Note: the PDK is modified. The flow below ran on IHP SG13G2 with a modified .lib file, in which the cells' delays, pin capacitances and power were randomly rescaled. The results are therefore not those of the original IHP SG13G2. The other PDK files (.lef, .gds, wire RC) are unchanged.

`src/rtl/cpu_pkg.sv`:
```
// cpu_pkg: sequencer op codes and FSM state encoding
package cpu_pkg;
  localparam logic [2:0] SEQ_INC  = 3'd0;
  localparam logic [2:0] SEQ_JMP  = 3'd1;
  localparam logic [2:0] SEQ_BRR  = 3'd2;
  localparam logic [2:0] SEQ_CALL = 3'd3;
  localparam logic [2:0] SEQ_RET  = 3'd4;
  localparam logic [2:0] SEQ_HALT = 3'd5;
  localparam logic [1:0] ST_RUN   = 2'd0;
  localparam logic [1:0] ST_HALT  = 2'd1;
  localparam logic [1:0] ST_FAULT = 2'd2;
endpackage

```
`src/rtl/pc_return_stack.sv`:
```
// pc_return_stack: registered LIFO of return addresses; push-when-full and pop-when-empty are ignored
module pc_return_stack #(
  parameter int DEPTH = 4,
  parameter int W = 4,
  localparam int CW = $clog2(DEPTH + 1)
) (
  input  logic          clk,
  input  logic          reset,
  input  logic          push,
  input  logic          pop,
  input  logic [W-1:0]  din,
  output logic [W-1:0]  dout,
  output logic [CW-1:0] count,
  output logic          full,
  output logic          empty
);
  localparam int AW = DEPTH > 1 ? $clog2(DEPTH) : 1;
  localparam logic [CW-1:0] FULL_N = CW'(DEPTH);
  logic [W-1:0] mem [2**AW];
  logic [CW-1:0] top;
  assign top = count - 1'b1;
  assign dout = mem[top[AW-1:0]];
  assign full = count == FULL_N;
  assign empty = count == '0;
  // memory is deliberately not cleared on reset; only the count is
  always_ff @(posedge clk) begin
    if (reset) count <= '0;
    else if (push && !full) begin
      mem[count[AW-1:0]] <= din;
      count <= count + 1'b1;
    end else if (pop && !empty) count <= count - 1'b1;
  end
endmodule

```
`src/rtl/program_sequencer.sv`:
```
// program_sequencer: fetch-path PC with jumps, relative branches, return stack and RUN/HALT/FAULT control
module program_sequencer
  import cpu_pkg::*;
#(
  parameter int PC_W = 4,
  parameter int STACK_DEPTH = 4,
  parameter int RESET_VEC = 0,
  localparam int SP_W = $clog2(STACK_DEPTH + 1)
) (
  input  logic            clk,
  input  logic            reset,
  input  logic            en,
  input  logic [2:0]      op,
  input  logic            cond,
  input  logic [PC_W-1:0] target,
  input  logic            resume,
  output logic [PC_W-1:0] pc_out,
  output logic            halted,
  output logic            fault,
  output logic [SP_W-1:0] sp_out
);
  logic [1:0] state, state_nxt;
  logic [PC_W-1:0] pc, pc_nxt, inc, rel, top;
  logic full, empty, push, pop, act;
  assign act = state == ST_RUN && en;
  assign push = act && op == SEQ_CALL && !full;
  assign pop = act && op == SEQ_RET && !empty;
  assign inc = pc + 1'b1;
  // offset is two's complement; modulo-2**PC_W addition makes sign extension implicit
  assign rel = pc + target;
  pc_return_stack #(.DEPTH(STACK_DEPTH), .W(PC_W)) u_stack (
    .clk(clk), .reset(reset), .push(push), .pop(pop), .din(inc),
    .dout(top), .count(sp_out), .full(full), .empty(empty)
  );
  always_comb begin
    pc_nxt = pc;
    state_nxt = state;
    if (state == ST_HALT) state_nxt = resume ? ST_RUN : ST_HALT;
    else if (act) begin
      case (op)
        SEQ_JMP:  pc_nxt = cond ? target : inc;
        SEQ_BRR:  pc_nxt = cond ? rel : inc;
        SEQ_CALL: begin
          pc_nxt = full ? pc : target;
          state_nxt = full ? ST_FAULT : ST_RUN;
        end
        SEQ_RET:  begin
          pc_nxt = empty ? pc : top;
          state_nxt = empty ? ST_FAULT : ST_RUN;
        end
        SEQ_HALT: state_nxt = ST_HALT;
        default:  pc_nxt = inc;
      endcase
    end
  end
  always_ff @(posedge clk) begin
    if (reset) begin
      pc <= PC_W'(RESET_VEC);
      state <= ST_RUN;
    end else begin
      pc <= pc_nxt;
      state <= state_nxt;
    end
  end
  assign pc_out = pc;
  assign halted = state == ST_HALT;
  assign fault = state == ST_FAULT;
endmodule

```
`config.mk`:
```
export PLATFORM = ihp-sg13g2
export DESIGN_NAME = program_sequencer
export DESIGN_NICKNAME = d
export VERILOG_FILES = /design/src/rtl/cpu_pkg.sv /design/src/rtl/pc_return_stack.sv /design/src/rtl/program_sequencer.sv
export SDC_FILE = /design/constraint.sdc
export NUM_CORES = 1
export LEC_CHECK = 0
export ABC_AREA = 1
export ABC_CLOCK_PERIOD_IN_PS = 1000
export BUFFER_PORTS_ARGS = -buffer_cell sg13g2_buf_2
export CAP_MARGIN = 30
export CORE_ASPECT_RATIO = 1.4
export CORE_UTILIZATION = 25
export CTS_CLUSTER_SIZE = 6
export DETAILED_ROUTE_END_ITERATION = 8
export LIB_FILES = /design/modified/sg13g2_stdcell_typ_1p20V_25C.lib
export PLACE_DENSITY = 0.39
export SYNTH_ARGS = -nofsm -noshare
export SYNTH_HDL_FRONTEND = slang
export SYNTH_SLANG_ARGS = --single-unit
```
`constraint.sdc`:
```
create_clock -name clk -period 1 [get_ports clk]
set_input_delay 0.2 -clock clk [delete_from_list [all_inputs] [get_ports clk]]
set_output_delay 0.2 -clock clk [all_outputs]
set_load 0.05 [all_outputs]
```
`ihp-sg13g2_excerpts/config.mk`:
```
# From ihp-sg13g2/config.mk (excerpt)
# A value set with ?= is a default, which the design's own settings replace.
export DONT_USE_CELLS += \
sg13g2_lgcp_1 \
sg13g2_sighold \
sg13g2_slgcp_1 \
sg13g2_dfrbp_2
export IO_PLACER_V ?= Metal2
export IO_PLACER_H ?= Metal3
export MIN_ROUTING_LAYER    ?= Metal2
export MAX_ROUTING_LAYER    ?= Metal5
```
`ihp-sg13g2_excerpts/tech.lef`:
```
# From ihp-sg13g2/lef/sg13g2_tech.lef (excerpt)
LAYER Metal1
  TYPE ROUTING ;
  DIRECTION HORIZONTAL ;
  PITCH 0.42 ;
  WIDTH 0.16 ;
END Metal1
LAYER Metal2
  TYPE ROUTING ;
  DIRECTION VERTICAL ;
  PITCH 0.48 ;
  WIDTH 0.20 ;
END Metal2
LAYER Metal3
  TYPE ROUTING ;
  DIRECTION HORIZONTAL ;
  PITCH 0.42 ;
  WIDTH 0.20 ;
END Metal3
LAYER Metal4
  TYPE ROUTING ;
  DIRECTION VERTICAL ;
  PITCH 0.48 ;
  WIDTH 0.20 ;
END Metal4
LAYER Metal5
  TYPE ROUTING ;
  DIRECTION HORIZONTAL ;
  PITCH 0.42 ;
  WIDTH 0.20 ;
END Metal5
# From ihp-sg13g2/lef/sg13g2_stdcell.lef (excerpt)
SITE CoreSite
  CLASS CORE ;
  SIZE 0.48 BY 3.78 ;
END CoreSite
```
`ihp-sg13g2_excerpts/setRC.tcl`:
```
# From ihp-sg13g2/setRC.tcl (excerpt)
# kohm/um and pF/um, for estimates until the routed wires are extracted.
set_layer_rc -layer Metal2 -resistance 2.53519E-03 -capacitance 1.69121E-04
set_layer_rc -layer Metal3 -resistance 1.54329E-03 -capacitance 1.82832E-04
set_layer_rc -layer Metal4 -resistance 6.31424E-04 -capacitance 1.66454E-04
set_layer_rc -layer Metal5 -resistance 6.84051E-04 -capacitance 8.57431E-05
set_wire_rc -signal -resistance 2.07259E-03 -capacitance 1.73072E-04
set_wire_rc -clock -resistance 2.48603E-03 -capacitance 1.44812E-04
```
`ihp-sg13g2_excerpts/modified/cells.lib`:
```
/* Modified .lib (not the original IHP SG13G2 values) */
/* An excerpt, not the whole library; the values are the modified ones that the flow read. Cells:
   for some kinds of gate, the type with the most total area after synthesis of run 1. It also
   covers part of the worst setup path after synthesis of run 1. Delay tables are given for some
   arcs of that path, cut to the rows and columns near its slews and loads. Further tables are
   examples, with their first few index points only. Everything else is left out. */
/* /design/modified/sg13g2_stdcell_typ_1p20V_25C.lib (modified) */
library (sg13g2_stdcell_typ_1p20V_25C) {
  delay_model : table_lookup;
  capacitive_load_unit (1,pf);
  leakage_power_unit : "1pW";
  time_unit : "1ns";
  voltage_unit : "1V";
  input_threshold_pct_fall : 50;
  input_threshold_pct_rise : 50;
  nom_voltage : 1.2;
  output_threshold_pct_fall : 50;
  output_threshold_pct_rise : 50;
  slew_lower_threshold_pct_fall : 20;
  slew_lower_threshold_pct_rise : 20;
  slew_upper_threshold_pct_fall : 80;
  slew_upper_threshold_pct_rise : 80;
  power_lut_template (POWER_7x7ds1) {
    variable_1 : input_transition_time;
    variable_2 : total_output_net_capacitance;
  }
  lu_table_template (TIMING_DELAY_7x7ds1) {
    variable_1 : input_net_transition;
    variable_2 : total_output_net_capacitance;
  }
  power_lut_template (passive_POWER_7x1ds1) {
    variable_1 : input_transition_time;
  }
  cell (sg13g2_a21oi_1) {
    area : 9.072;
    cell_leakage_power : 64.1071;
    pin (Y) {
      direction : "output";
      function : "!((A1*A2)+B1)";
      timing () {
        related_pin : "A1";
        timing_sense : negative_unate;
        timing_type : combinational;
        cell_rise (TIMING_DELAY_7x7ds1) {
          index_1 ("0.0186, 0.0966");
          index_2 ("0.001, 0.0234");
          values ( \
            "0.0370591, 0.141175", \
            "0.0573918, 0.166818" \
          );
        }
      }
      internal_power () {
        related_pin : "B1";
        rise_power (POWER_7x7ds1) {
          index_1 ("0.0186, 0.0966, 0.174");
          index_2 ("0.001, 0.0234");
          values ( \
            "0.00308669, 0.00370255", \
            "0.00300488, 0.00336001", \
            "0.00321684, 0.00325465" \
          );
        }
      }
    }
    pin (A1) {
      direction : "input";
      capacitance : 0.00418935;
    }
    pin (A2) {
      direction : "input";
      capacitance : 0.00423879;
    }
    pin (B1) {
      direction : "input";
      capacitance : 0.00400082;
    }
  }
  cell (sg13g2_buf_2) {
    area : 9.072;
    cell_leakage_power : 170.652;
    pin (X) {
      direction : "output";
      function : "A";
      timing () {
        related_pin : "A";
        timing_sense : positive_unate;
        timing_type : combinational;
        cell_rise (TIMING_DELAY_7x7ds1) {
          index_1 ("0.174, 0.3294");
          index_2 ("0.001, 0.0468, 0.078");
          values ( \
            "0.150698, 0.243749, 0.299793", \
            "0.195574, 0.294038, 0.349169" \
          );
        }
      }
    }
    pin (A) {
      direction : "input";
      capacitance : 0.00256687;
    }
  }
  cell (sg13g2_dfrbpq_1) {
    area : 48.9888;
    cell_leakage_power : 280.784;
    pin (Q) {
      direction : "output";
      function : "IQ";
      timing () {
        related_pin : "CLK";
        timing_sense : non_unate;
        timing_type : rising_edge;
        cell_rise (TIMING_DELAY_7x7ds1) {
          index_1 ("0.0186, 0.0966, 0.174");
          index_2 ("0.0234, 0.039, 0.0648");
          values ( \
            "0.183891, 0.219844, 0.279496", \
            "0.215553, 0.251601, 0.310956", \
            "0.236757, 0.272797, 0.332143" \
          );
        }
      }
    }
    pin (CLK) {
      direction : "input";
      capacitance : 0.00357289;
      internal_power () {
        rise_power (passive_POWER_7x1ds1) {
          index_1 ("0.0186, 0.0966, 0.174");
          values ( \
            "0.0131457, 0.012686, 0.0127174" \
          );
        }
      }
    }
    pin (D) {
      direction : "input";
      capacitance : 0.00183131;
    }
    pin (RESET_B) {
      direction : "input";
      capacitance : 0.00656179;
    }
    ff (IQ,IQN) {
      clear : "RESET_B'";
      clocked_on : "CLK";
      next_state : "D";
    }
  }
  cell (sg13g2_inv_1) {
    area : 5.4432;
    cell_leakage_power : 59.853;
    pin (Y) {
      direction : "output";
      function : "!(A)";
      timing () {
        related_pin : "A";
        timing_sense : negative_unate;
        timing_type : combinational;
        cell_fall (TIMING_DELAY_7x7ds1) {
          index_1 ("0.0186, 0.0966, 0.174");
          index_2 ("0.001, 0.0234");
          values ( \
            "0.0184919, 0.0670978", \
            "0.0369063, 0.109601", \
            "0.0468783, 0.141262" \
          );
        }
      }
    }
    pin (A) {
      direction : "input";
      capacitance : 0.00321154;
    }
  }
  cell (sg13g2_nand2_1) {
    area : 7.2576;
    cell_leakage_power : 51.9972;
    pin (Y) {
      direction : "output";
      function : "!(A*B)";
    }
    pin (A) {
      direction : "input";
      capacitance : 0.00415574;
    }
    pin (B) {
      direction : "input";
      capacitance : 0.00428849;
    }
  }
  cell (sg13g2_nand2b_1) {
    area : 9.072;
    pin (Y) {
      direction : "output";
      function : "!(!A_N*B)";
      timing () {
        related_pin : "B";
        timing_sense : negative_unate;
        timing_type : combinational;
        cell_fall (TIMING_DELAY_7x7ds1) {
          index_1 ("0.0186, 0.0966");
          index_2 ("0.001, 0.0234");
          values ( \
            "0.0431552, 0.151057", \
            "0.0697328, 0.191481" \
          );
        }
      }
    }
    pin (A_N) {
      direction : "input";
      capacitance : 0.00322874;
    }
    pin (B) {
      direction : "input";
      capacitance : 0.00435653;
    }
  }
  cell (sg13g2_nor2_1) {
    area : 7.2576;
    cell_leakage_power : 81.265;
    pin (Y) {
      direction : "output";
      function : "!(A+B)";
      timing () {
        related_pin : "B";
        timing_sense : negative_unate;
        timing_type : combinational;
        cell_rise (TIMING_DELAY_7x7ds1) {
          index_1 ("0.0186, 0.0966, 0.174");
          index_2 ("0.001, 0.0234, 0.039");
          values ( \
            "0.034026, 0.161169, 0.247658", \
            "0.0559856, 0.19506, 0.281646", \
            "0.0678472, 0.226991, 0.314812" \
          );
        }
      }
      internal_power () {
        related_pin : "B";
        rise_power (POWER_7x7ds1) {
          index_1 ("0.0186, 0.0966");
          index_2 ("0.001, 0.0234, 0.039");
          values ( \
            "0.00328496, 0.00389937, 0.00390306", \
            "0.00316228, 0.00352688, 0.00357911" \
          );
        }
      }
    }
    pin (A) {
      direction : "input";
      capacitance : 0.00428736;
    }
    pin (B) {
      direction : "input";
      capacitance : 0.00411587;
    }
  }
  cell (sg13g2_or3_1) {
    area : 12.7008;
    cell_leakage_power : 92.6615;
    pin (X) {
      direction : "output";
      function : "(A+B+C)";
      timing () {
        related_pin : "A";
        timing_sense : positive_unate;
        timing_type : combinational;
        cell_rise (TIMING_DELAY_7x7ds1) {
          index_1 ("0.0186, 0.0966, 0.174");
          index_2 ("0.001, 0.0234");
          values ( \
            "0.0509996, 0.104436", \
            "0.0832992, 0.137047", \
            "0.105259, 0.159869" \
          );
        }
      }
    }
    pin (A) {
      direction : "input";
      capacitance : 0.00381352;
    }
    pin (B) {
      direction : "input";
      capacitance : 0.00371562;
    }
    pin (C) {
      direction : "input";
      capacitance : 0.00353253;
    }
  }
  cell (sg13g2_tiehi) {
    area : 7.2576;
    cell_leakage_power : 27.2911;
    pin (L_HI) {
      direction : "output";
      function : "1";
    }
  }
  cell (sg13g2_xnor2_1) {
    area : 14.5152;
    cell_leakage_power : 93.4882;
    pin (Y) {
      direction : "output";
      function : "!(A^B)";
      timing () {
        related_pin : "A";
        timing_sense : non_unate;
        timing_type : combinational;
        cell_rise (TIMING_DELAY_7x7ds1) {
          index_1 ("0.0186, 0.0966");
          index_2 ("0.001, 0.0234");
          values ( \
            "0.055484, 0.190143", \
            "0.0835766, 0.222955" \
          );
        }
      }
    }
    pin (A) {
      direction : "input";
      capacitance : 0.00713967;
    }
    pin (B) {
      direction : "input";
      capacitance : 0.00646215;
    }
  }
}
```
The following results are with the modified .lib, not the original.
Use of the excerpt's cells after synthesis of run 1:

Instances and area
* dfrbpq_1: number 25, area 1224.7 µm²
* a21oi_1: number 44, area 399.2 µm²
* nor2_1: number 46, area 333.8 µm²
* inv_1: number 20, area 108.9 µm²
* nand2_1: number 8, area 58.1 µm²
* xnor2_1: number 3, area 43.5 µm²
* nand2b_1: number 3, area 27.2 µm²
* or3_1: number 1, area 12.7 µm²
* buf_2: number 1, area 9.1 µm²
* tiehi: number 1, area 7.3 µm²
* other types (13): number 54, area 567.6 µm²
* all cells: number 206, area 2792.0 µm²

Worst setup path after synthesis of run 1, arc by arc:

No wires, ideal clock.

* kind: register to register
* launch clock arrival: 0.0000 ns

Arcs
* dfrbpq_1: timing arc CLK to Q, transitions rise to rise, input slew 0.0000 ns, output load 0.0526 pF, cell delay 0.2438 ns
* buf_2: timing arc A to X, transitions rise to rise, input slew 0.1827 ns, output load 0.0350 pF, cell delay 0.2226 ns
* inv_1: timing arc A to Y, transitions rise to fall, input slew 0.1081 ns, output load 0.0167 pF, cell delay 0.0917 ns
* nor2_1: timing arc A to Y, transitions fall to rise, input slew 0.0674 ns, output load 0.0127 pF, cell delay 0.1225 ns
* a21oi_1: timing arc A2 to Y, transitions rise to fall, input slew 0.1197 ns, output load 0.0104 pF, cell delay 0.0974 ns
* nor2_1: timing arc B to Y, transitions fall to rise, input slew 0.0698 ns, output load 0.0042 pF, cell delay 0.0678 ns
* nor2_1: timing arc B to Y, transitions rise to fall, input slew 0.0603 ns, output load 0.0082 pF, cell delay 0.0522 ns
* a21oi_1: timing arc A1 to Y, transitions fall to rise, input slew 0.0477 ns, output load 0.0045 pF, cell delay 0.0614 ns
* nand2b_1: timing arc B to Y, transitions rise to fall, input slew 0.0706 ns, output load 0.0042 pF, cell delay 0.0775 ns
* a21oi_1: timing arc A2 to Y, transitions fall to rise, input slew 0.0502 ns, output load 0.0018 pF, cell delay 0.0563 ns

* arrival time: 1.0930 ns
* data required time: 0.8998 ns
* setup slack: -0.1933 ns

The following results are with the modified .lib, not the original.
==> parameters.txt, run 1 <==
Parameter                              Value

Run status
  Outcome    complete, but fails checks
  Violated checks    setup timing

Route
  Antenna Nets Post-Route    0
  Aggregate routed wire length    5960 um
  DRC Markers    0
  Drt first pass iters    4
  Total vias in the final route    1528
  Via density    4.977
  Count of routing violations after the opening detailed-route iteration    61
  Post-DR wirelength/cell    19.41 um

Critical path
  Setup crit end kind    flip-flop
  Critical path start-end classification    flip-flop to flip-flop
  Crit path launch type    flip-flop
  Reg2Reg Depth    10
  R2r setup slk    -0.03 ns
  WP data required    1.17 ns
  Reg-to-reg startpoint    state[1]
  CP max FO    8
  Data arrival time at the worst-slack endpoint    1.20 ns
  Worst r2r dst    u_stack.mem[2][2]

Die
  Starting density of the core    26.00%
  Full die area    19900 sq um
  Core area    10740 sq um
  Count of boundary I/O pins    21
  Die H    160.1 um
  TAP cells    0
  Die width    124.3 um
  Std-Cell Rows    32

Global route
  Vias in the first global route    1614
  All-Layer GR Usage    4.379%
  Wire length of the first global-routing pass    9849 um
  Largest net degree at the start of global routing    9
  Aggregate global routing overflow    0
  Antenna violations before repair    0

Clock tree
  Clock transition at path regs    0.08 ns
  Maximum number of buffers from clock root to sink    2
  Number of sinks driven by the clock tree    25
  TritonCTS clock tree    built
  Htree depth    2
  Later-pin clock latency in the skew report    0.27 ns
  CTS buffer count    5
  Clock Tree Root    sg13g2_buf_4

STA
  Post-route worst hold slack    0.1598 ns
  Rel. slew slack    91.60%
  Max-fanout violation count    0
  Worst-case clock skew    0.006872 ns
  Final worst path period share    103.4%
  Max frequency    0.9675 GHz
  Final setup violating endpoints    15
  Transition time of the tightest slew-check pin    0.2105 ns
  RSZ-0062 raised after global routing    yes
  Final total negative setup slack    -0.3678 ns
  Final WS setup    -0.03358 ns
  Final slew viol count    0
  Shortest period the worst path allows    1.034 ns
  Final Hold Vio Count    0

Final layout
  Antenna Cells    0
  Net count of the finished layout    318
  Fill cell instance count of the final layout    750
  Synth-to-layout area growth    39.31%
  Final design instance area without fill    3890 sq um
  Share of post-route cells with drive strength above 1    28.34%
  Final core utilization    36.22%

Logic synthesis
  Most used flip-flop cell after synthesis    sg13g2_dfrbpq_1
  Fraction of the yosys area taken by sequential cells    43.86%
  Largest family of logic cells by synthesized area    simple AND/OR/NAND/NOR gates
  Post-synthesis share of cell area spent on and, or, nand and nor gates    25.93%
  Warnings from Yosys    1
  Share of cell area taken by muxes after synthesis    0%
  Distinct cells, synth    23
  Biggest area contributors in the synthesized netlist    sg13g2_dfrbpq_1, sg13g2_a21oi_1, sg13g2_nor2_1
  Top cells by instance count after synthesis    sg13g2_nor2_1, sg13g2_a21oi_1, sg13g2_dfrbpq_1
  Post-synth top area share    43.86%
  Most frequent cell after synthesis    sg13g2_nor2_1
  Synth Instances    206
  Cell taking the most area after synthesis    sg13g2_dfrbpq_1
  Avg Synthesized Cell Area    13.56 sq um
  XOR/XNOR share of the synthesized area    3.119%
  Share of the synthesized area in compound gates (AO/OA/AOI/OAI)    21.04%
  Mapped cell area    2792 sq um
  Number of synthesized register bits    25

Worst hold path
  Hold Crit Depth    3
  Startpoint of the tightest hold check path    target[2]
  Hold Path Sink    pc_out[2]
  Worst Hold Class    input pin to flip-flop

Power and ir drop
  Tot Pwr    3.125 mW
  Leakage power of the design    221.7 nW
  Maximum VDD drop    3.372 mV
  Pwr per Cell Area    803.4 nW/um^2

Placed design
  Routability-driven placement congestion ratio    0.4446
  Count of buffers from port buffering    20
  Placed wire-length estimate after detailed placement    4853 um
  Total placed instance area    3495 sq um

Run
  Reported max-cap violation count    0
## registers in the layout (all words and copies together), names as in the netlist
signal         count
u_stack.mem       16
state              2
pc_out             4
u_stack.count      3
## report_power, final
group / switching, mW / total (mW) / internal (mW)
Combinational: 0.319 / 0.608 / 0.289
Clock: 0.274 / 0.654 / 0.380
Sequential: 0.0724 / 1.86 / 1.79
Total: 0.665 / 3.13 / 2.46
## metal layers
layer / global-route usage, % / vias up / wire length, um
Metal4: 0 / 0 / 0
Metal1: - / 878 / -
Metal2: 11.86 / 650 / 3623
Metal5: 0 / - / 0
Metal3: 6.342 / 0 / 2336
## kinds of logic after synthesis
logic type / count (synthesis)
xor+xnor: 6
simple gates: 87
flops: 25
compound gates: 60
buf+inv: 27
other cells: 1
## cell usage in the layout (no fill, tap or decap), drive strengths merged
cell type  Yosys  routed
nand2         12      12
buf            2      79
or2            1       1
nand3          2       2
nor2          52      52
or3            1       1
a221oi         1       1
a21o           6       6
xor2           3       3
a22oi          9       9
inv           25      25
a21oi         44      44
nor3           7       7
xnor2          3       3
nand2b         3       3
dfrbpq        25      25
tiehi          1      25
nor2b          9       9
## worst max path at each step
stage,startpoint,to,cells past startpoint
floorplan,en,u_stack.mem[0][1],10
global placement,op[2],u_stack.count[0],9
detailed placement,en,u_stack.mem[0][0],11
CTS,state[0],halted,4
global route,state[1],u_stack.mem[2][1],10
finish,state[1],u_stack.mem[2][2],10
## stage by stage
step	cells	setup slack, ns
finish	307	-0.03358
floorplan	230	-0.07246
CTS	301	-0.07151
detailed placement	290	-0.2414
global route	307	-0.1045
global placement	290	-0.2277
## critical path, cell delays in order (launching register included)
cell,delay (ns)
sg13g2_dfrbpq_2,0.17
sg13g2_nor2_2,0.07
sg13g2_nand2_2,0.07
sg13g2_inv_2,0.04
sg13g2_nand2_2,0.07
sg13g2_nor2_2,0.08
sg13g2_nand2_2,0.13
sg13g2_nor2b_2,0.08
sg13g2_buf_8,0.13
sg13g2_nor2_1,0.04
sg13g2_a21oi_1,0.05
## area by class of cell
class | instances | area [sq um] | share of cell area (%)
Clock buffer | 8 | 116.1 | 2.985
Tie cell | 25 | 181.4 | 4.664
Multi-Input combinational cell | 153 | 1488 | 38.25
Inverter | 25 | 157.9 | 4.058
Sequential cell | 25 | 1234 | 31.72
Timing Repair Buffer | 71 | 713.1 | 18.33
## timing repair
item	CTS	global route
hold endpoints to repair	0	0
hold buffers	0	0
endpoints found under the setup margin	27	29
setup buffers	3	6
pin swaps	3	3
gates resized for setup	18	17
No activity file was read; power rests on OpenSTA's default activity.
==> run 2: changes to the inputs <==
Settings changed: ABC_AREA 1 to 0.
The following results are with the modified .lib, not the original.
==> run 2 against run 1 <==
The flow still finishes with violations (setup timing). Sequential share of layout area is 1.9 points lower. Clock power hardly changed. Non-clock buffer count is 13 higher. Global-route usage hardly changed. Setup slack worse by 0.12 ns. Synthesized cell count is 17% lower. Fmax is 10% lower. Synthesized area is 4.4% higher. Combinational power is 24% lower. First-iteration DRC count is 33% lower. Via count is 4.1% lower. Largest power group unchanged.
==> parameters.txt, run 2 <==
Parameter                              Value

Critical path
  WP data required    1.16 ns (about the same)
  Max incr delay on CP    0.17 ns (about the same)
  Crit path launch type    flip-flop
  CP max FO    5 (-3)
  Setup crit end kind    flip-flop
  Worst path most repeated cell    sg13g2_buf_8
  Standard cell with the maximum stage delay on the critical path    sg13g2_dfrbpq_2
  Sequence of cells on the critical path    nand2b_2 > buf_8 > nor3_2 > buf_8 > nand2b_1 > o21ai_1 > a221oi_1
  Critical path buffer and inverter count    2 (unchanged)
  Critical path start-end classification    flip-flop to flip-flop
  Data arrival time at the worst-slack endpoint    1.32 ns (+0.12 ns)
  Crit-path leading delay family    simple AND/OR/NAND/NOR gates

STA
  Final Hold Vio Count    0 (unchanged)
  Final setup violating endpoints    25 (+10)
  Worst-case clock skew    0.008742 ns (+0.001870 ns)
  Shortest period the worst path allows    1.153 ns (+0.1196 ns)
  Final worst path period share    115.3% (+12 points)
  RSZ-0062 raised after global routing    yes
  Transition time of the tightest slew-check pin    0.2403 ns (+0.02978 ns)
  Final WS setup    -0.1532 ns (-0.1196 ns)
  Max-fanout violation count    0 (unchanged)
  Rel. slew slack    90.42% (-1.2 points)
  Max frequency    0.8672 GHz (-10%)
  Final slew viol count    0 (unchanged)

Die
  Full die area    20550 sq um (+3.3%)
  Count of boundary I/O pins    21 (unchanged)
  TAP cells    0 (unchanged)
  Std-Cell Rows    33 (+3.1%)
  Die width    126.2 um (+1.5%)
  Core area    11320 sq um (+5.4%)
  Die H    162.7 um (+1.7%)
  Starting density of the core    25.75% (-0.25 points)

Route
  Total vias in the final route    1465 (-4.1%)
  Post-DR wirelength/cell    21.68 um (+12%)
  Aggregate routed wire length    6006 um (+0.77%)
  DRC Markers    0 (unchanged)
  Via density    5.289 (+6.3%)
  Drt first pass iters    3 (-1)
  Count of routing violations after the opening detailed-route iteration    41 (-33%)
  Antenna Nets Post-Route    0 (unchanged)

Final layout
  Synth-to-layout area growth    42.22%
  Final core utilization    36.62% (+0.40 points)
  Number of flip-flops in the largest register    16 (unchanged)
  Share of post-route cells with drive strength above 1    28.52% (+0.18 points)
  Antenna Cells    0 (unchanged)
  Number of standard cells in the final layout excluding fillers    277 (-9.8%)
  Commonest non-fill, non-tap cell in the layout    sg13g2_buf_1
  Most used cells in the layout excluding fill and tap cells    sg13g2_buf_1, sg13g2_buf_2, sg13g2_tiehi
  Net count of the finished layout    288 (-9.4%)

Logic synthesis
  Synth Instances    172 (-17%)
  Cell taking the most area after synthesis    sg13g2_dfrbpq_1
  Largest family of logic cells by synthesized area    simple AND/OR/NAND/NOR gates
  Fraction of the yosys area taken by sequential cells    42.03% (-1.8 points)
  Share of the synthesized area in compound gates (AO/OA/AOI/OAI)    15.38% (-5.7 points)
  Share of cell area taken by muxes after synthesis    13.26% (+13 points)
  Mapped cell area    2914 sq um (+4.4%)
  Most used flip-flop cell after synthesis    sg13g2_dfrbpq_1
  Avg Synthesized Cell Area    16.94 sq um (+25%)
  Post-synthesis share of cell area spent on and, or, nand and nor gates    19.43% (-6.5 points)
  Biggest area contributors in the synthesized netlist    sg13g2_dfrbpq_1, sg13g2_mux2_2, sg13g2_o21ai_1
  Post-synth top area share    42.03% (-1.8 points)
  Most frequent cell after synthesis    sg13g2_dfrbpq_1
  Top cells by instance count after synthesis    sg13g2_dfrbpq_1, sg13g2_o21ai_1, sg13g2_a21oi_1
  XOR/XNOR share of the synthesized area    4.483% (+1.4 points)
  Distinct cells, synth    31 (+35%)
  Number of synthesized register bits    25 (unchanged)
  Warnings from Yosys    1 (unchanged)

Run
  Reported max-cap violation count    0 (unchanged)

Clock tree
  Clock transition at path regs    0.08 ns (about the same)
  Maximum number of buffers from clock root to sink    2 (unchanged)
  Hold buffers post-CTS    0 (unchanged)
  Clock Tree Root    sg13g2_buf_4
  TritonCTS clock tree    built
  CTS buffer count    5 (unchanged)
  Later-pin clock latency in the skew report    0.27 ns (about the same)
  Htree depth    2 (unchanged)
  Number of sinks driven by the clock tree    25 (unchanged)

Power and ir drop
  Pwr per Cell Area    683.6 nW/um^2 (-15%)
  Maximum VDD drop    2.103 mV (-38%)
  Leakage power of the design    242.3 nW (+9.3%)

Global route
  Antenna violations before repair    0 (unchanged)
  Largest net degree at the start of global routing    9 (unchanged)
  All-Layer GR Usage    4.357% (-0.022 points)
  Vias in the first global route    1635 (+1.3%)
  Aggregate global routing overflow    0 (unchanged)
  Wire length of the first global-routing pass    9756 um (-0.94%)

Placed design
  Setup Slack @ Placement    -0.3154 ns (-0.07402 ns)
  Placed wire-length estimate after detailed placement    4947 um (+2.0%)
  Count of buffers from port buffering    20 (unchanged)
  Cell count after placement    260 (-10%)
  Routability-driven placement congestion ratio    0.4461 (+0.34%)

Run status
  Outcome    complete, but fails checks
  Violated checks    setup timing

Worst hold path
  Worst Hold Class    input pin to flip-flop
## run 2: where the power goes
group          internal, mW  switching (mW)
Combinational         0.253           0.210
Sequential             1.69          0.0332
Clock                 0.380           0.271
Total                  2.32           0.514
## run 2: logic make-up after synthesis
logic type | count (synthesis)
mux | 16
flops | 25
other cells | 1
compound gates | 44
simple gates | 61
buf+inv | 16
xor+xnor | 9
## run 2: per-stage QoR
step                power, mW  cell area (sq um)  hold slack (ns)  setup TNS [ns]
finish                  2.833               4144           0.1377          -2.497
global route            2.946               4144           0.1153          -4.836
CTS                     2.836               3986           0.1245          -3.044
detailed placement      2.161               3705           0.2753          -6.374
global placement        2.163               3705           0.2743          -6.425
floorplan               2.032               3188           0.2434          -4.667
## run 2: worst paths after layout
path / from / end / slack, ns / cells past startpoint
hold reg to reg: u_stack.mem[0][1] / u_stack.mem[0][1] / 0.29 / 1
setup / recovery: state[1] / u_stack.count[1] / -0.15 / 7
setup reg to reg: state[1] / u_stack.count[1] / -0.15 / 7
hold / removal: resume / state[0] / 0.14 / 3
## run 2: worst min-delay path, stage by stage
cell,delay (ns)
sg13g2_buf_2,0.07
sg13g2_a21oi_1,0.04
sg13g2_nor2b_1,0.07
## run 2: what timing repair did
action | 4_1_cts | 5_1_grt
gates cloned | 0 | 0
endpoints found under the hold margin | 0 | 0
pin swaps | 3 | 5
gates resized for setup | 22 | 11
endpoints found under the setup margin | 30 | 29
setup buffers | 1 | 8
## run 2: routing by layer
layer	vias up	routed length, um	share of wire [%]	GRT usage, %
Metal5	-	0	0	0
Metal4	0	0	0	0
Metal3	0	2484	41	6.571
Metal2	636	3522	59	11.44
Metal1	829	-	-	-
## run 2: layout make-up
cell class / instances / area (sq um)
fill: 741 / 7172
multi-input combinational: 130 / 1548
sequential: 25 / 1236
timing repair buffer: 84 / 1036
tie: 25 / 181.4
clock buffer: 8 / 116.1
inverter: 5 / 27.22
==> run 3: changes to the inputs <==
Settings changed: CORE_UTILIZATION 25 to 50, PLACE_DENSITY 0.39 to 0.71.
The following results are with the modified .lib, not the original.
==> run 3 against run 2 <==
The run still ends with setup timing unresolved. Hold slack gained 0.0017 ns. Register-to-register slack got worse by 0.06 ns. Critical path depth is 1 higher. Global-route usage rose by 2.5 points. Count of clock-buffer cells in the layout unchanged. Sequential cell count unchanged. Die area shrank 39%. Setup slack worse by 0.055 ns. Fmax down 4.6%. Design area down 6.5%. Critical path type unchanged. Largest power group unchanged. Highest routed layer is now Metal4.
==> parameters.txt, run 3 (synthesis results as in run 2) <==
Parameter                              Value

Critical path
  Reg2Reg Depth    8 (+1)
  Reg-to-reg startpoint    state[1]
  Max incr delay on CP    0.17 ns (about the same)
  Critical path start-end classification    flip-flop to flip-flop
  R2r setup slk    -0.21 ns (-0.06 ns)
  Worst path most repeated cell    sg13g2_buf_8
  Worst r2r dst    pc_out[3]
  Data arrival time at the worst-slack endpoint    1.37 ns (+0.05 ns)
  Setup crit end kind    flip-flop
  Standard cell with the maximum stage delay on the critical path    sg13g2_dfrbpq_2
  WP data required    1.16 ns (about the same)
  Sequence of cells on the critical path    nand2b_2 > buf_1 > buf_8 > or2_1 > a221oi_1 > buf_8 > o21ai_1 > a21oi_1
  CP max FO    8 (+3)
  Crit path launch type    flip-flop

Final layout
  Share of post-route cells with drive strength above 1    25.75% (-2.8 points)
  Number of flip-flops in the largest register    16 (unchanged)
  Area taken by flip-flops and latches    1234 sq um (-0.15%)
  Antenna Cells    0 (unchanged)
  Most used cells in the layout excluding fill and tap cells    sg13g2_buf_1, sg13g2_buf_2, sg13g2_tiehi
  Area of the multi-input gates    1542 sq um (-0.35%)
  Commonest non-fill, non-tap cell in the layout    sg13g2_buf_1
  Final core utilization    69.79% (+33 points)
  Final design instance area without fill    3874 sq um (-6.5%)
  Fill cell instance count of the final layout    259 (-65%)
  Synth-to-layout area growth    32.94%
  Net count of the finished layout    279 (-3.1%)

Route
  Post-DR wirelength/cell    22.09 um (+1.9%)
  Antenna Nets Post-Route    0 (unchanged)
  Total vias in the final route    1617 (+10%)
  Via density    6.034 (+14%)
  Metal3 wirelength from detailed routing    2162 um (-13%)
  Aggregate routed wire length    5919 um (-1.4%)
  Routed Metal2 length    3388 um (-3.8%)
  Metal4 Wirelength    368 um (+368 um)
  Count of routing violations after the opening detailed-route iteration    104 (+150%)
  Drt first pass iters    4 (+1)
  DRC Markers    0 (unchanged)

STA
  Final worst path period share    120.8% (+5.5 points)
  Max frequency    0.8276 GHz (-4.6%)
  Final total negative setup slack    -2.897 ns (-0.4003 ns)
  Transition time of the tightest slew-check pin    0.2743 ns (+0.03397 ns)
  Worst-case clock skew    0.005067 ns (-0.003675 ns)
  Shortest period the worst path allows    1.208 ns (+0.05510 ns)
  Final setup violating endpoints    25 (unchanged)
  Final Hold Vio Count    0 (unchanged)
  Final WS setup    -0.2083 ns (-0.05510 ns)
  RSZ-0062 raised after global routing    yes
  Rel. slew slack    89.06% (-1.4 points)
  Final slew viol count    0 (unchanged)
  Max-fanout violation count    0 (unchanged)

Die
  TAP cells    0 (unchanged)
  Core area    5550 sq um (-51%)
  Die H    125.3 um (-23%)
  Count of boundary I/O pins    21 (unchanged)
  Starting density of the core    52.50% (+27 points)
  Die width    99.52 um (-21%)
  Std-Cell Rows    23 (-30%)
  Full die area    12470 sq um (-39%)

Worst hold path
  Startpoint of the tightest hold check path    resume
  Hold Path Sink    state[0]
  Worst Hold Class    input pin to flip-flop
  Hold Crit Depth    3 (unchanged)

Global route
  All-Layer GR Usage    6.895% (+2.5 points)
  Largest net degree at the start of global routing    9 (unchanged)
  Aggregate global routing overflow    0 (unchanged)
  Vias in the first global route    1532 (-6.3%)
  Wire length of the first global-routing pass    9453 um (-3.1%)
  Antenna violations before repair    0 (unchanged)

Clock tree
  Htree depth    2 (unchanged)
  Hold buffers post-CTS    0 (unchanged)
  Maximum number of buffers from clock root to sink    2 (unchanged)
  CTS buffer count    5 (unchanged)
  Clock Tree Root    sg13g2_buf_4
  Later-pin clock latency in the skew report    0.26 ns (about the same)
  TritonCTS clock tree    built
  Number of sinks driven by the clock tree    25 (unchanged)
  Clock transition at path regs    0.07 ns (about the same)

Run
  Reported max-cap violation count    0 (unchanged)

Placed design
  Count of buffers from port buffering    20 (unchanged)
  Setup Slack @ Placement    -0.3513 ns (-0.03589 ns)
  Placed wire-length estimate after detailed placement    4644 um (-6.1%)
  Total placed instance area    3580 sq um (-3.4%)
  Routability-driven placement congestion ratio    0.4482 (+0.47%)

Power and ir drop
  Leakage power of the design    77.37 nW (-68%)
  Tot Pwr    2.774 mW (-2.1%)
  Pwr per Cell Area    716.0 nW/um^2 (+4.7%)
  Maximum VDD drop    6.553 mV (+210%)

Run status
  Violated checks    setup timing
  Outcome    complete, but fails checks
==> run 3: worst max-delay path by stage <==
| stage | depth (start not counted) | slack [ns] | end | from |
|---|---|---|---|---|
| floorplan | 5 | -0.28 | u_stack.mem[1][0] | op[1] |
| global placement | 6 | -0.29 | u_stack.mem[3][3] | op[2] |
| detailed placement | 6 | -0.35 | u_stack.mem[1][0] | op[2] |
| CTS | 6 | -0.15 | u_stack.count[1] | state[1] |
| global route | 8 | -0.29 | pc_out[3] | state[1] |
| finish | 8 | -0.21 | pc_out[3] | state[1] |
==> run 3: stage by stage <==
| stage | hold slack (ns) | cells |
|---|---|---|
| 2_1_floorplan | 0.2434 | 196 |
| 3_3_place_gp | 0.2724 | 252 |
| 5_1_grt | 0.1230 | 268 |
| 4_1_cts | 0.1323 | 263 |
| 6_report | 0.1395 | 268 |
| 3_5_place_dp | 0.2741 | 252 |
==> run 3: area by class of cell <==
cell class | count | share of cell area (%)
clock buffers | 8 | 2.998
inverters | 5 | 0.7026
multi-input cells | 130 | 39.81
flip-flops and latches | 25 | 31.85
tie cells | 25 | 4.684
repair buffers | 75 | 19.95
==> run 3: power by group <==
group          switching (mW)  internal, mW  total [mW]
clock                   0.264         0.380       0.644
sequential             0.0306          1.69        1.72
combinational           0.206         0.208       0.414
total                   0.501          2.27        2.77
==> run 3: routing by layer <==
metal	part of all wire [%]	track usage, %	vias to the layer above
Metal5	0	0	-
Metal4	6.2	0.4962	0
Metal3	37	9.212	73
Metal2	57	18.89	740
Metal1	-	-	804
==> run 3: worst max-delay path, delay by kind of cell, from the launching register on <==
kind,cells,cell delay [ns]
AO/OA/AOI/OAI,3,0.31
AND/OR/NAND/NOR,2,0.22
flip-flops,1,0.17
buffers and inverters,3,0.40
==> run 3: repair_timing <==
item	CTS	global route
gates cloned	0	0
gates resized for setup	8	11
pin swaps	7	6
setup buffers	3	5
endpoints found under the setup margin	26	26
